$ cat src/rtl/neo_d0_wr_if.sv
// Request/response and NEO-D0 bus signals of the 68k-side write initiator.
// The write initiator uses the slave view; whatever issues writes uses the master view.
interface neo_d0_wr_if;
  logic       REQ;
  logic       READY;
  logic       SEL_BANK;
  logic [5:0] WDATA;
  logic       DONE;
  logic       M68K_ADDR_A4;
  logic [5:0] M68K_DATA;
  logic       nBITWD0;
  logic [2:0] BNK_SH;
  logic [2:0] P1_SH;
  logic [2:0] P2_SH;

  modport slave (
    input  REQ, SEL_BANK, WDATA,
    output READY, DONE, M68K_ADDR_A4, M68K_DATA, nBITWD0, BNK_SH, P1_SH, P2_SH
  );

  modport master (
    output REQ, SEL_BANK, WDATA,
    input  READY, DONE, M68K_ADDR_A4, M68K_DATA, nBITWD0, BNK_SH, P1_SH, P2_SH
  );
endinterface

$ cat src/rtl/neo_d0_wr.sv
// Write initiator for NEO-D0 REG_POUTPUT / REG_CRDBANK: sequences A4, DATA and the
// nBITWD0 strobe with programmable setup/low/hold, and shadows the write-only registers.
module neo_d0_wr #(
  parameter int unsigned SETUP_CYC = 2,
  parameter int unsigned LOW_CYC   = 4,
  parameter int unsigned HOLD_CYC  = 2
) (
  input  logic           CLK_24M,
  input  logic           RESET,
  neo_d0_wr_if.slave     bus
);

  typedef enum logic [1:0] {IDLE, SETUP, STROBE, HOLD} state_e;

  localparam logic [3:0] SETUP_LD = 4'(SETUP_CYC - 1);
  localparam logic [3:0] LOW_LD   = 4'(LOW_CYC - 1);
  localparam logic [3:0] HOLD_LD  = 4'(HOLD_CYC - 1);

  state_e     state_q, state_d;
  logic [3:0] cnt_q, cnt_d;
  logic       ready_q, ready_d;
  logic       done_q, done_d;
  logic       nbit_q, nbit_d;
  logic       a4_q, a4_d;
  logic [5:0] data_q, data_d;
  logic [2:0] bnk_q, bnk_d;
  logic [2:0] p1_q, p1_d;
  logic [2:0] p2_q, p2_d;

  always_comb begin
    // NOTE: every next-state signal is defaulted before the case so no path can infer a latch.
    state_d = state_q;
    cnt_d   = cnt_q;
    ready_d = ready_q;
    done_d  = 1'b0;
    nbit_d  = nbit_q;
    a4_d    = a4_q;
    data_d  = data_q;
    bnk_d   = bnk_q;
    p1_d    = p1_q;
    p2_d    = p2_q;

    unique case (state_q)
      IDLE: begin
        ready_d = 1'b1;
        // READY is still low on the first edge after reset, so nothing is taken there.
        if (bus.REQ && ready_q) begin
          state_d = SETUP;
          cnt_d   = SETUP_LD;
          ready_d = 1'b0;
          a4_d    = bus.SEL_BANK;
          data_d  = bus.WDATA;
        end
      end
      SETUP: begin
        if (cnt_q == 4'd0) begin
          state_d = STROBE;
          cnt_d   = LOW_LD;
          nbit_d  = 1'b0;
          // Shadows follow the falling strobe edge, which is where NEO-D0 latches.
          if (a4_q) bnk_d = data_q[2:0];
          else      {p2_d, p1_d} = data_q;
        end else begin
          cnt_d = cnt_q - 4'd1;
        end
      end
      STROBE: begin
        if (cnt_q == 4'd0) begin
          state_d = HOLD;
          cnt_d   = HOLD_LD;
          nbit_d  = 1'b1;
          done_d  = (HOLD_CYC == 1);
        end else begin
          cnt_d = cnt_q - 4'd1;
        end
      end
      HOLD: begin
        if (cnt_q == 4'd0) begin
          state_d = IDLE;
          ready_d = 1'b1;
        end else begin
          cnt_d  = cnt_q - 4'd1;
          done_d = (cnt_q == 4'd1);
        end
      end
      default: state_d = IDLE;
    endcase
  end

  always_ff @(posedge CLK_24M) begin
    // NOTE: sequential state uses non-blocking assignments so every register samples pre-edge values.
    if (RESET) begin
      state_q <= IDLE;
      cnt_q   <= 4'd0;
      ready_q <= 1'b0;
      done_q  <= 1'b0;
      nbit_q  <= 1'b1;
      a4_q    <= 1'b0;
      data_q  <= 6'd0;
      bnk_q   <= 3'd0;
      p1_q    <= 3'd0;
      p2_q    <= 3'd0;
    end else begin
      state_q <= state_d;
      cnt_q   <= cnt_d;
      ready_q <= ready_d;
      done_q  <= done_d;
      nbit_q  <= nbit_d;
      a4_q    <= a4_d;
      data_q  <= data_d;
      bnk_q   <= bnk_d;
      p1_q    <= p1_d;
      p2_q    <= p2_d;
    end
  end

  assign bus.READY        = ready_q;
  assign bus.DONE         = done_q;
  assign bus.nBITWD0      = nbit_q;
  assign bus.M68K_ADDR_A4 = a4_q;
  assign bus.M68K_DATA    = data_q;
  assign bus.BNK_SH       = bnk_q;
  assign bus.P1_SH        = p1_q;
  assign bus.P2_SH        = p2_q;

endmodule

$ cat src/flat_wrapper.sv
// flat-port wrapper written by rule: the top's interface ports become plain ports
module neo_d0_wr_flat 
#(
  parameter int unsigned SETUP_CYC = 2,
  parameter int unsigned LOW_CYC   = 4,
  parameter int unsigned HOLD_CYC  = 2
)
  (CLK_24M, RESET, bus_REQ, bus_SEL_BANK, bus_WDATA, bus_READY, bus_DONE, bus_M68K_ADDR_A4, bus_M68K_DATA, bus_nBITWD0, bus_BNK_SH, bus_P1_SH, bus_P2_SH);
  neo_d0_wr_if bus_i ();
  input  logic CLK_24M;
  input  logic RESET;
  input wire logic [$bits(bus_i.REQ)-1:0] bus_REQ;
  input wire logic [$bits(bus_i.SEL_BANK)-1:0] bus_SEL_BANK;
  input wire logic [$bits(bus_i.WDATA)-1:0] bus_WDATA;
  output wire logic [$bits(bus_i.READY)-1:0] bus_READY;
  output wire logic [$bits(bus_i.DONE)-1:0] bus_DONE;
  output wire logic [$bits(bus_i.M68K_ADDR_A4)-1:0] bus_M68K_ADDR_A4;
  output wire logic [$bits(bus_i.M68K_DATA)-1:0] bus_M68K_DATA;
  output wire logic [$bits(bus_i.nBITWD0)-1:0] bus_nBITWD0;
  output wire logic [$bits(bus_i.BNK_SH)-1:0] bus_BNK_SH;
  output wire logic [$bits(bus_i.P1_SH)-1:0] bus_P1_SH;
  output wire logic [$bits(bus_i.P2_SH)-1:0] bus_P2_SH;
  assign bus_i.REQ = bus_REQ;
  assign bus_i.SEL_BANK = bus_SEL_BANK;
  assign bus_i.WDATA = bus_WDATA;
  assign bus_READY = bus_i.READY;
  assign bus_DONE = bus_i.DONE;
  assign bus_M68K_ADDR_A4 = bus_i.M68K_ADDR_A4;
  assign bus_M68K_DATA = bus_i.M68K_DATA;
  assign bus_nBITWD0 = bus_i.nBITWD0;
  assign bus_BNK_SH = bus_i.BNK_SH;
  assign bus_P1_SH = bus_i.P1_SH;
  assign bus_P2_SH = bus_i.P2_SH;
  neo_d0_wr #(.SETUP_CYC(SETUP_CYC), .LOW_CYC(LOW_CYC), .HOLD_CYC(HOLD_CYC)) u_core (.CLK_24M(CLK_24M), .RESET(RESET), .bus(bus_i));
endmodule
$ cat config.mk
export PLATFORM = asap7
export DESIGN_NAME = neo_d0_wr_flat
export DESIGN_NICKNAME = d
export VERILOG_FILES = /design/src/rtl/neo_d0_wr_if.sv /design/src/rtl/neo_d0_wr.sv /design/src/flat_wrapper.sv
export SDC_FILE = /design/constraint.sdc
export NUM_CORES = 1
export LEC_CHECK = 0
export ABC_AREA = 1
export BUFFER_PORTS_ARGS = -buffer_cell BUFx2_ASAP7_75t_R
export CORE_MARGIN = 2.5
export CORE_UTILIZATION = 55
export CORNER = BC
export DETAILED_ROUTE_END_ITERATION = 16
export GPL_ROUTABILITY_DRIVEN = 0
export GPL_TIMING_DRIVEN = 0
export PLACE_DENSITY = 0.78
export SLEW_MARGIN = 15
export SYNTH_ARGS = -nofsm -noshare
export SYNTH_HDL_FRONTEND = slang
export SYNTH_SLANG_ARGS = --single-unit
$ cat constraint.sdc
# times in ps, capacitances in fF
create_clock -name CLK_24M -period 190 [get_ports CLK_24M]
set_input_delay 19 -clock CLK_24M [delete_from_list [all_inputs] [get_ports CLK_24M]]
set_output_delay 19 -clock CLK_24M [all_outputs]
set_load 1 [all_outputs]
==> results.sh, run 1 <==
export IMPL_num_antenna_cells=0
export IMPL_tns_ps=0
export IMPL_drcViolationCount=0
export IMPL_path_class="flop to flop"
export IMPL_synth_area_leaders="DFFHQNx1, OAI21x1, AOI21x1"
export IMPL_synth_cell_types=21
export IMPL_ys_seq_elements=25
export IMPL_syn2layout_area_growth_pct=22.3
export IMPL_yosysWarnings=1
export IMPL_seq_power_share_pct=37.8
export IMPL_crit_required_ps=219
export IMPL_routedLengthm2_um=135
export IMPL_worstPathMaxFanout=10
export IMPL_io_pins=29
export IMPL_drv_cap=0
export IMPL_hold_slack_ps=2.94
export IMPL_setup_viol=0
export IMPL_ys_async_sr_fraction_pct=0
export IMPL_start_util_pct=58.3
export IMPL_clock_fmax_ghz=6.14
export IMPL_synth_largest_area_cell="DFFHQNx1"
export IMPL_fp_dieArea_um2=119
export IMPL_layout_drive_gt1_share_pct=40.6
export IMPL_ys_seq_area_share_pct=37.8
export IMPL_place_hpwl_um=281
export IMPL_clk_transition_reported_paths_ps=33
export IMPL_rsz0062_at_grt="no"
export IMPL_hold_depth=4
export IMPL_cts_setup_buffers=0
export IMPL_drtIter0Drc=21
export IMPL_status="finished, final reports clean"
export IMPL_synth_top_cells_by_count="INVx1, DFFHQNx1, OAI21x1"
export IMPL_clk_latency_ps=37
export IMPL_p_int_uw=490
export IMPL_fin_crit_sh_pct=85.7
export IMPL_dr_total_vias=1260
export IMPL_io_buffers=27
export IMPL_synthFlopType="DFFHQNx1"
export IMPL_drt_pass1_iterations=2
export IMPL_p_per_area_nw_per_um2=34600
export IMPL_hold_viol_final=0
export IMPL_fin_cells=229
export IMPL_relSlewSlack_pct=85.3
export IMPL_clock_path_buffers=2
export IMPL_rows=21
export IMPL_totalWireLength_um=341
export IMPL_viasPerCell=5.50
export IMPL_hp_class="primary input to flop"
export IMPL_slew_violations=0
export IMPL_clkSinkCount=25
export IMPL_p_comb_share_pct=47.5
export IMPL_p_leak_nw=14.2
export IMPL_start_kind="flop"
export IMPL_synth_cells=147
export IMPL_antenna_left=0
export IMPL_worstMarginPinSlew_ps=46.9
export IMPL_synthesis_nets=157
export IMPL_worst_setup_path_end_kind="flop"
export IMPL_cts_tree="built"
export IMPL_die_w_um=10.9
export IMPL_skew_ps=3.68
export IMPL_cts_max_level=1
export IMPL_grt_remaining_overflow=0
export IMPL_syn_area_per_cell_um2=0.131
export IMPL_clockPowerShare_pct=14.7
export IMPL_core_um2=33.1
export IMPL_yosysTopAreaCellShare_pct=37.8
export IMPL_worst_r2r_path_depth=6
export IMPL_cts_inserted_buffers=3
export IMPL_p_sw_uw=324
export IMPL_grt_max_degree=15
export IMPL_vdd_ir_drop_worst_mv=18.1
export IMPL_grt_pass1_wl_um=583
export IMPL_finalNetCount=198
export IMPL_route_m4_wl_um=35
export IMPL_clock_root_buffer="BUFx2"
export IMPL_netlist_area_um2=19.3
export IMPL_grt_use_total_pct=3.67
export IMPL_synth_most_common_cell="INVx1"
export IMPL_cp_data_arrival_time_ps=192
export IMPL_wl_per_cell_um=1.49
export IMPL_period_needed_ps=163
export IMPL_m3_wirelength_um=157
export IMPL_die_h_um=10.9
export IMPL_grt_pass1_vias=1230
export IMPL_p_sw_share_pct=39.8
export IMPL_post_place_cells=216
-- final timing paths --
| path | startpoint | endpoint | slack, ps |
|---|---|---|---|
| hold / removal | bus_WDATA[0] | u_core.bus.M68K_DATA[0]$_SDFFE_PP0P_ | 3 |
| setup reg to reg | u_core.cnt_q[0]$_SDFFE_PP0P_ | u_core.bus.P1_SH[2]$_SDFFE_PP0P_ | 27 |
| setup / recovery | u_core.cnt_q[0]$_SDFFE_PP0P_ | u_core.bus.P1_SH[2]$_SDFFE_PP0P_ | 27 |
| hold reg to reg | u_core.bus.M68K_DATA[1]$_SDFFE_PP0P_ | u_core.bus.M68K_DATA[1]$_SDFFE_PP0P_ | 37 |
-- cells by family (layout without fill, tap and decap cells) --
logic type                after synthesis  after routing  synth area share, %
DFF                                    25             25                 37.8
xor gates and xnor gates                1              1                0.832
buffers and inverters                  37             77                 12.9
AOI/OAI and AO/OA                      42             42                 24.5
and+or+nand+nor                        42             42                 24.0
-- registers in the layout, indices dropped and copies added, names as in the netlist --
signal	flops
u_core.bus.M68K_DATA	6
u_core.cnt_q	4
u_core.bus.BNK_SH	3
u_core.bus.P1_SH	3
u_core.bus.P2_SH	3
u_core.state_q	2
u_core.bus.DONE	1
u_core.bus.M68K_ADDR_A4	1
u_core.bus.READY	1
u_core.bus.nBITWD0	1
-- metrics by stage --
step / cell area, um^2 / util [%] / power [mW] / setup slack [ps]
2_1_floorplan: 19.3 / - / 0.642 / 37.8
3_3_place_gp: 22.5 / 67.9 / 0.698 / 29.5
3_5_place_dp: 22.5 / 67.9 / 0.703 / 27.2
4_1_cts: 23.5 / 71.1 / 0.820 / 28.2
5_1_grt: 23.6 / 71.3 / 0.845 / 21.1
6_report: 23.6 / 71.3 / 0.815 / 27.2
-- critical path, cell delays in order, from the launching register on --
cell	delay, ps
DFFHQNx1	53
NAND2x2	23
NOR2x2	21
NAND3x2	16
BUFx6f	19
OAI21x1	11
NOR2x2	8
-- cell usage in the layout, fill, tap and decap left out, types with 2 or more instances in the layout --
cell type  netlist  routed
BUFx6f           2       2
INVx1           30      30
AND2x2          10      10
AOI21x1         13      13
NAND2x2          5       5
NAND2x1          5       5
NOR2x2           6       6
BUFx2            0      39
DFFHQNx1        25      25
OAI21x1         20      20
NOR2x1          13      13
OA21x2           6       6
AO21x1           3       3
-- cell type report --
class                           instances  area [um^2]
Buffer                                  6         1.08
Clock buffer                            4        0.452
Fill cell                             170         9.49
Inverter                               31         1.40
Multi-Input combinational cell         85         9.51
Sequential cell                        25         7.29
Tap cell                               42         1.22
Timing Repair Buffer                   36         2.62
-- per-layer routing --
metal	share of wire, %	vias up	GRT usage, %
M6	0	0	0
M7	0	-	0
M1	-	529	-
M5	3.8	0	0.981
M2	40	660	7.64
M4	10	17	2.16
M3	46	54	7.11
-- what timing repair did --
action                                  CTS  global route
endpoints found under the setup margin    0             0
hold buffers                              8             1
hold endpoints to repair                  9             1
gates resized for setup                   0             0
-- power by group through the flow --
stage / clock [mW] / sequential (mW) / combinational (mW)
floorplan: 0 / 0.313 / 0.329
global placement: 0 / 0.316 / 0.382
detailed placement: 0 / 0.317 / 0.386
CTS: 0.121 / 0.309 / 0.391
global route: 0.127 / 0.312 / 0.407
finish: 0.120 / 0.308 / 0.387
Note: power is estimated with default switching activity, not from simulation.
==> run 2: changes to the inputs <==
- PLACE_DENSITY: 0.78 -> unset
- PLACE_DENSITY_LB_ADDON: unset -> 0.12
==> run 2 against run 1 <==
Against the previous run:
- first-iteration DRC count shrank 24%
- sequential cell count unchanged
- via count fell by 2.5%
- power fell by 0.18%
- register-to-register slack about the same
- cell count stayed put
- worst setup slack improved by 0.81 ps
- clock power about the same
- global-route usage about the same
- fmax increased by 0.50%
- routed wire length is 0.59% lower
- sequential power about the same
- critical endpoint unchanged
- largest power group unchanged
==> results.sh, run 2 (synthesized netlist as in run 1, its figures left out) <==
export IMPL_dr_total_vias=1229
export IMPL_io_pins=29
export IMPL_p_sw_uw=323
export IMPL_clkSinkCount=25
export IMPL_seq_power_share_pct=37.9
export IMPL_max_stage_delay_ps=54
export IMPL_p_per_area_nw_per_um2=34500
export IMPL_hp_class="primary input to flop"
export IMPL_wl_per_cell_um=1.48
export IMPL_multi_input_area_um2=9.51
export IMPL_cp_data_arrival_time_ps=192
export IMPL_finalNetCount=198
export IMPL_syn2layout_area_growth_pct=22.3
export IMPL_place_hpwl_um=280
export IMPL_status="finished, final reports clean"
export IMPL_mostFrequentLayoutCells="BUFx2, INVx1, DFFHQNx1, OAI21x1"
export IMPL_p_leak_nw=14.2
export IMPL_grt_use_total_pct=3.62
export IMPL_worst_setup_path_end_kind="flop"
export IMPL_fillers=172
export IMPL_crit_required_ps=220
export IMPL_vdd_ir_drop_worst_mv=17.5
export IMPL_total_power_uw=813
export IMPL_largest_reg_flops=6
export IMPL_cts_tree="built"
export IMPL_rows=21
export IMPL_setup_viol=0
export IMPL_grt_pass1_vias=1253
export IMPL_io_buffers=27
export IMPL_grt_max_degree=15
export IMPL_clk_latency_ps=37
export IMPL_p_comb_share_pct=47.4
export IMPL_hold_viol_final=0
export IMPL_crit_path_top_delay_cell="DFFHQNx1"
export IMPL_totalWireLength_um=339
export IMPL_drtIter0Drc=16
export IMPL_hold_slack_ps=3.24
export IMPL_fin_cells=229
export IMPL_cts_setup_buffers=0
export IMPL_seq_area_um2=7.29
export IMPL_mostFrequentLayoutCell="BUFx2"
export IMPL_crit_top_cell="NOR2x2"
export IMPL_clock_fmax_ghz=6.17
export IMPL_crit_chain="NAND2x2 > NOR2x2 > NAND3x2 > BUFx6f > OAI21x1 > NOR2x2"
export IMPL_drt_pass1_iterations=2
export IMPL_period_needed_ps=162
export IMPL_viasPerCell=5.37
export IMPL_start_kind="flop"
export IMPL_start_util_pct=58.3
export IMPL_post_place_cells=216
export IMPL_cts_inserted_buffers=3
export IMPL_core_um2=33.1
export IMPL_clock_root_buffer="BUFx2"
export IMPL_rsz0062_at_grt="no"
export IMPL_p_int_uw=490
export IMPL_fp_dieArea_um2=119
export IMPL_layout_drive_gt1_share_pct=40.6
export IMPL_p_sw_share_pct=39.7
export IMPL_drcViolationCount=0
export IMPL_crit_family="simple AND/OR/NAND/NOR gates"
export IMPL_slew_violations=0
export IMPL_tns_ps=0
export IMPL_num_antenna_cells=0
export IMPL_die_w_um=10.9
export IMPL_clock_path_buffers=2
export IMPL_fin_crit_sh_pct=85.3
export IMPL_clockPowerShare_pct=14.7
export IMPL_grt_remaining_overflow=0
export IMPL_grt_pass1_wl_um=575
export IMPL_clk_transition_reported_paths_ps=33
export IMPL_path_class="flop to flop"
export IMPL_worstMarginPinSlew_ps=47.7
export IMPL_die_h_um=10.9
export IMPL_fin_util_pct=71.3
export IMPL_drv_cap=0
export IMPL_cp_num_buf_inv=1
export IMPL_skew_ps=3.42
export IMPL_cts_repair_resized=0
export IMPL_antenna_left=0
export IMPL_cts_max_level=1
export IMPL_worstPathMaxFanout=10
export IMPL_relSlewSlack_pct=85.1
-- run 2: cell counts in the layout (fill, tap and decap cells not counted) --
Identical to the previous run, type by type.
-- run 2: area by class of cell --
type / count / area share (%)
buffer: 6 / 4.58
sequential: 25 / 30.9
clock buffer: 4 / 1.92
tap: 42 / 5.19
multi-input combinational: 85 / 40.3
timing repair buffer: 36 / 11.1
inverter: 31 / 5.94
-- run 2: power groups by stage --
stage / clock network [mW] / logic (mW) / registers (mW)
floorplan: 0 / 0.329 / 0.313
global placement: 0 / 0.382 / 0.315
detailed placement: 0 / 0.385 / 0.317
CTS: 0.121 / 0.390 / 0.308
global route: 0.127 / 0.405 / 0.311
finish: 0.120 / 0.386 / 0.308
-- run 2: path summary, 6_finish.rpt --
check                                                     startpoint                                    to  slack (ps)  cells past startpoint
worst max-delay path                    u_core.cnt_q[0]$_SDFFE_PP0P_      u_core.bus.P1_SH[2]$_SDFFE_PP0P_          28                      6
worst min-delay path                                    bus_WDATA[5]  u_core.bus.M68K_DATA[5]$_SDFFE_PP0P_           3                      4
worst max register to register          u_core.cnt_q[0]$_SDFFE_PP0P_      u_core.bus.P1_SH[2]$_SDFFE_PP0P_          28                      6
worst min register to register  u_core.bus.M68K_DATA[1]$_SDFFE_PP0P_  u_core.bus.M68K_DATA[1]$_SDFFE_PP0P_          37                      1
-- run 2: per-layer routing --
layer	vias to the layer above	wire, um	global-route usage, %
M1	529	-	-
M2	635	138	7.25
M3	46	154	6.91
M4	19	32	2.23
M5	0	14	1.35
M6	0	0	0
M7	-	0	0
-- run 2: repair_timing --
action / CTS / global route
setup endpoints to repair: 0 / 0
hold endpoints to repair: 9 / 1
hold buffers: 8 / 1
-- run 2: stage by stage --
stage	area, um^2	setup WS (ps)
floorplan	19.3	37.8
global placement	22.5	29.3
detailed placement	22.5	29.1
CTS	23.5	28.4
global route	23.6	22.4
finish	23.6	28.0
-- run 2: tightest hold or removal path, stage by stage --
cell,delay [ps]
BUFx2,10
BUFx2,13
OAI21x1,8
AOI21x1,5
==> run 3: changes to the inputs <==
- CORE_UTILIZATION: 55 -> 50
- clock period: 190 -> 136 ps (I/O delays scaled with it)
==> run 3 against run 2 <==
Against the previous run:
- the flow now finishes with violations (setup timing)
- fmax increased by 11%
- routed wire length is 13% higher
- via count increased by 9.2%
- sequential power grew 38%
- global-route usage grew 0.16 points
- core utilization grew 0.83 points
- largest cell class unchanged
- largest power group unchanged
==> results.sh, run 3 (synthesized netlist as in run 1, its figures left out) <==
export IMPL_status="complete, but fails checks"
export IMPL_violations="setup timing"
export IMPL_clk_latency_ps=38
export IMPL_max_stage_delay_ps=57
export IMPL_start_util_pct=52.7
export IMPL_fin_cells=258
export IMPL_clock_root_buffer="BUFx2"
export IMPL_place_area_um2=22.6
export IMPL_pre_cts_ws_ps=-24.1
export IMPL_io_buffers=27
export IMPL_rsz0062_at_grt="yes"
export IMPL_syn2layout_area_growth_pct=36.8
export IMPL_cts_max_level=1
export IMPL_hold_slack_ps=0.787
export IMPL_grt_remaining_overflow=0
export IMPL_grt_pass1_wl_um=606
export IMPL_cp_data_arrival_time_ps=176
export IMPL_grt_max_degree=16
export IMPL_place_hpwl_um=290
export IMPL_setup_viol=23
export IMPL_worstMarginPinSlew_ps=49.8
export IMPL_clkSinkCount=25
export IMPL_fp_dieArea_um2=126
export IMPL_clk_transition_reported_paths_ps=35
export IMPL_die_h_um=11.2
export IMPL_critPathCapture="u_core.bus.M68K_DATA[5]$_SDFFE_PP0P_"
export IMPL_period_needed_ps=146
export IMPL_drv_cap=0
export IMPL_setup_slack_ps=-10.2
export IMPL_layout_drive_gt1_share_pct=51.4
export IMPL_cts_inserted_buffers=3
export IMPL_skew_ps=2.55
export IMPL_clock_path_buffers=2
export IMPL_r2r_start="u_core.state_q[1]$_SDFFE_PP0P_"
export IMPL_drt_pass1_iterations=2
export IMPL_startpoint="u_core.state_q[1]$_SDFFE_PP0P_"
export IMPL_dr_total_vias=1342
export IMPL_crit_chain="NAND2x2 > INVx4 > NAND2x2 > BUFx12f > OAI21x1 > AOI21x1"
export IMPL_grt_use_total_pct=3.78
export IMPL_slew_violations=0
export IMPL_finalNetCount=225
export IMPL_fillers=194
export IMPL_vdd_ir_drop_worst_mv=13.1
export IMPL_post_place_cells=218
export IMPL_io_pins=29
export IMPL_mostFrequentLayoutCells="BUFx2, INVx1, OAI21x1, DFFHQNx1, BUFx3"
export IMPL_relSlewSlack_pct=84.4
export IMPL_p_leak_nw=17.6
export IMPL_drtIter0Drc=43
export IMPL_antenna_left=0
export IMPL_core_um2=36.6
export IMPL_cts_tree="built"
export IMPL_worst_setup_path_end_kind="flop"
export IMPL_hold_depth=4
export IMPL_path_class="flop to flop"
export IMPL_largest_reg_flops=6
export IMPL_crit_top_cell="NAND2x2"
export IMPL_r2r_end="u_core.bus.M68K_DATA[5]$_SDFFE_PP0P_"
export IMPL_mostFrequentLayoutCell="BUFx2"
export IMPL_hold_viol_final=0
export IMPL_p_per_area_nw_per_um2=50200
export IMPL_drcViolationCount=0
export IMPL_grt_pass1_vias=1339
export IMPL_num_antenna_cells=0
export IMPL_worst_r2r_path_depth=6
export IMPL_rows=22
export IMPL_clock_fmax_ghz=6.84
export IMPL_totalWireLength_um=383
export IMPL_hp_class="primary input to flop"
export IMPL_worstPathMaxFanout=8
export IMPL_fin_crit_sh_pct=108
export IMPL_r2r_slack_ps=-10
export IMPL_viasPerCell=5.20
export IMPL_crit_path_top_delay_cell="DFFHQNx2"
export IMPL_design_area_um2=26.4
export IMPL_die_w_um=11.2
export IMPL_wl_per_cell_um=1.48
export IMPL_start_kind="flop"
export IMPL_crit_required_ps=166
[run 3: cell types whose count changed in the layout (fill, tap and decap cells not counted), sizes merged]
cell	change
BUF	+27
[run 3: layer usage]
| metal | routed length [um] | GRT usage [%] |
|---|---|---|
| M2 | 160 | 8.06 |
| M3 | 170 | 7.17 |
| M4 | 32 | 1.86 |
| M5 | 20 | 1.35 |
| M6 | 0 | 0 |
| M7 | 0 | 0 |
[run 3: where the power goes]
group | switching (mW) | internal [mW] | total (mW)
Combinational | 0.355 | 0.320 | 0.675
Clock | 0.0945 | 0.129 | 0.223
Sequential | 0.0432 | 0.383 | 0.426
Total | 0.492 | 0.831 | 1.32
[run 3: worst min path at each step]
| stage | to | startpoint |
|---|---|---|
| finish | u_core.bus.M68K_DATA[4]$_SDFFE_PP0P_ | RESET |
| global route | u_core.bus.M68K_DATA[4]$_SDFFE_PP0P_ | RESET |
| CTS | u_core.bus.M68K_DATA[4]$_SDFFE_PP0P_ | RESET |
| detailed placement | u_core.state_q[0]$_SDFFE_PP0P_ | RESET |
| global placement | u_core.state_q[0]$_SDFFE_PP0P_ | RESET |
| floorplan | u_core.bus.M68K_DATA[0]$_SDFFE_PP0P_ | bus_WDATA[0] |
[run 3: layout make-up]
cell class / instances / area, um^2 / area share [%]
multi-input cells: 85 / 9.51 / 36.0
clock buffers: 4 / 0.656 / 2.49
plain buffers: 6 / 1.08 / 4.09
flip-flops and latches: 25 / 7.36 / 27.9
well taps: 44 / 1.28 / 4.86
inverters: 31 / 1.43 / 5.42
repair buffers: 63 / 5.06 / 19.2
[run 3: repair_timing]
item | 4_1_cts | 5_1_grt
hold buffers | 16 | 0
hold endpoints to repair | 10 | 0
resized for setup | 6 | 2
gates cloned | 1 | 0
endpoints found under the setup margin | 24 | 27
pin swaps | 16 | 4
setup buffers | 14 | 5
[run 3: metrics by stage]
| stage | setup TNS, ps | power [mW] | util, % |
|---|---|---|---|
| after global routing | -276 | 1.36 | 72.1 |
| final | -179 | 1.32 | 72.1 |
| after detailed placement | -380 | 0.984 | 61.7 |
| after CTS | -184 | 1.30 | 70.7 |
| after floorplan | -187 | 0.898 | - |
| after global placement | -367 | 0.977 | 61.7 |
[run 3: critical path: cells and delay by family (launching register included)]
kind,cells,cell delay (ps)
DFF,1,57
and+or+nand+nor,2,34
buffers and inverters,2,27
AOI/OAI and AO/OA,2,18
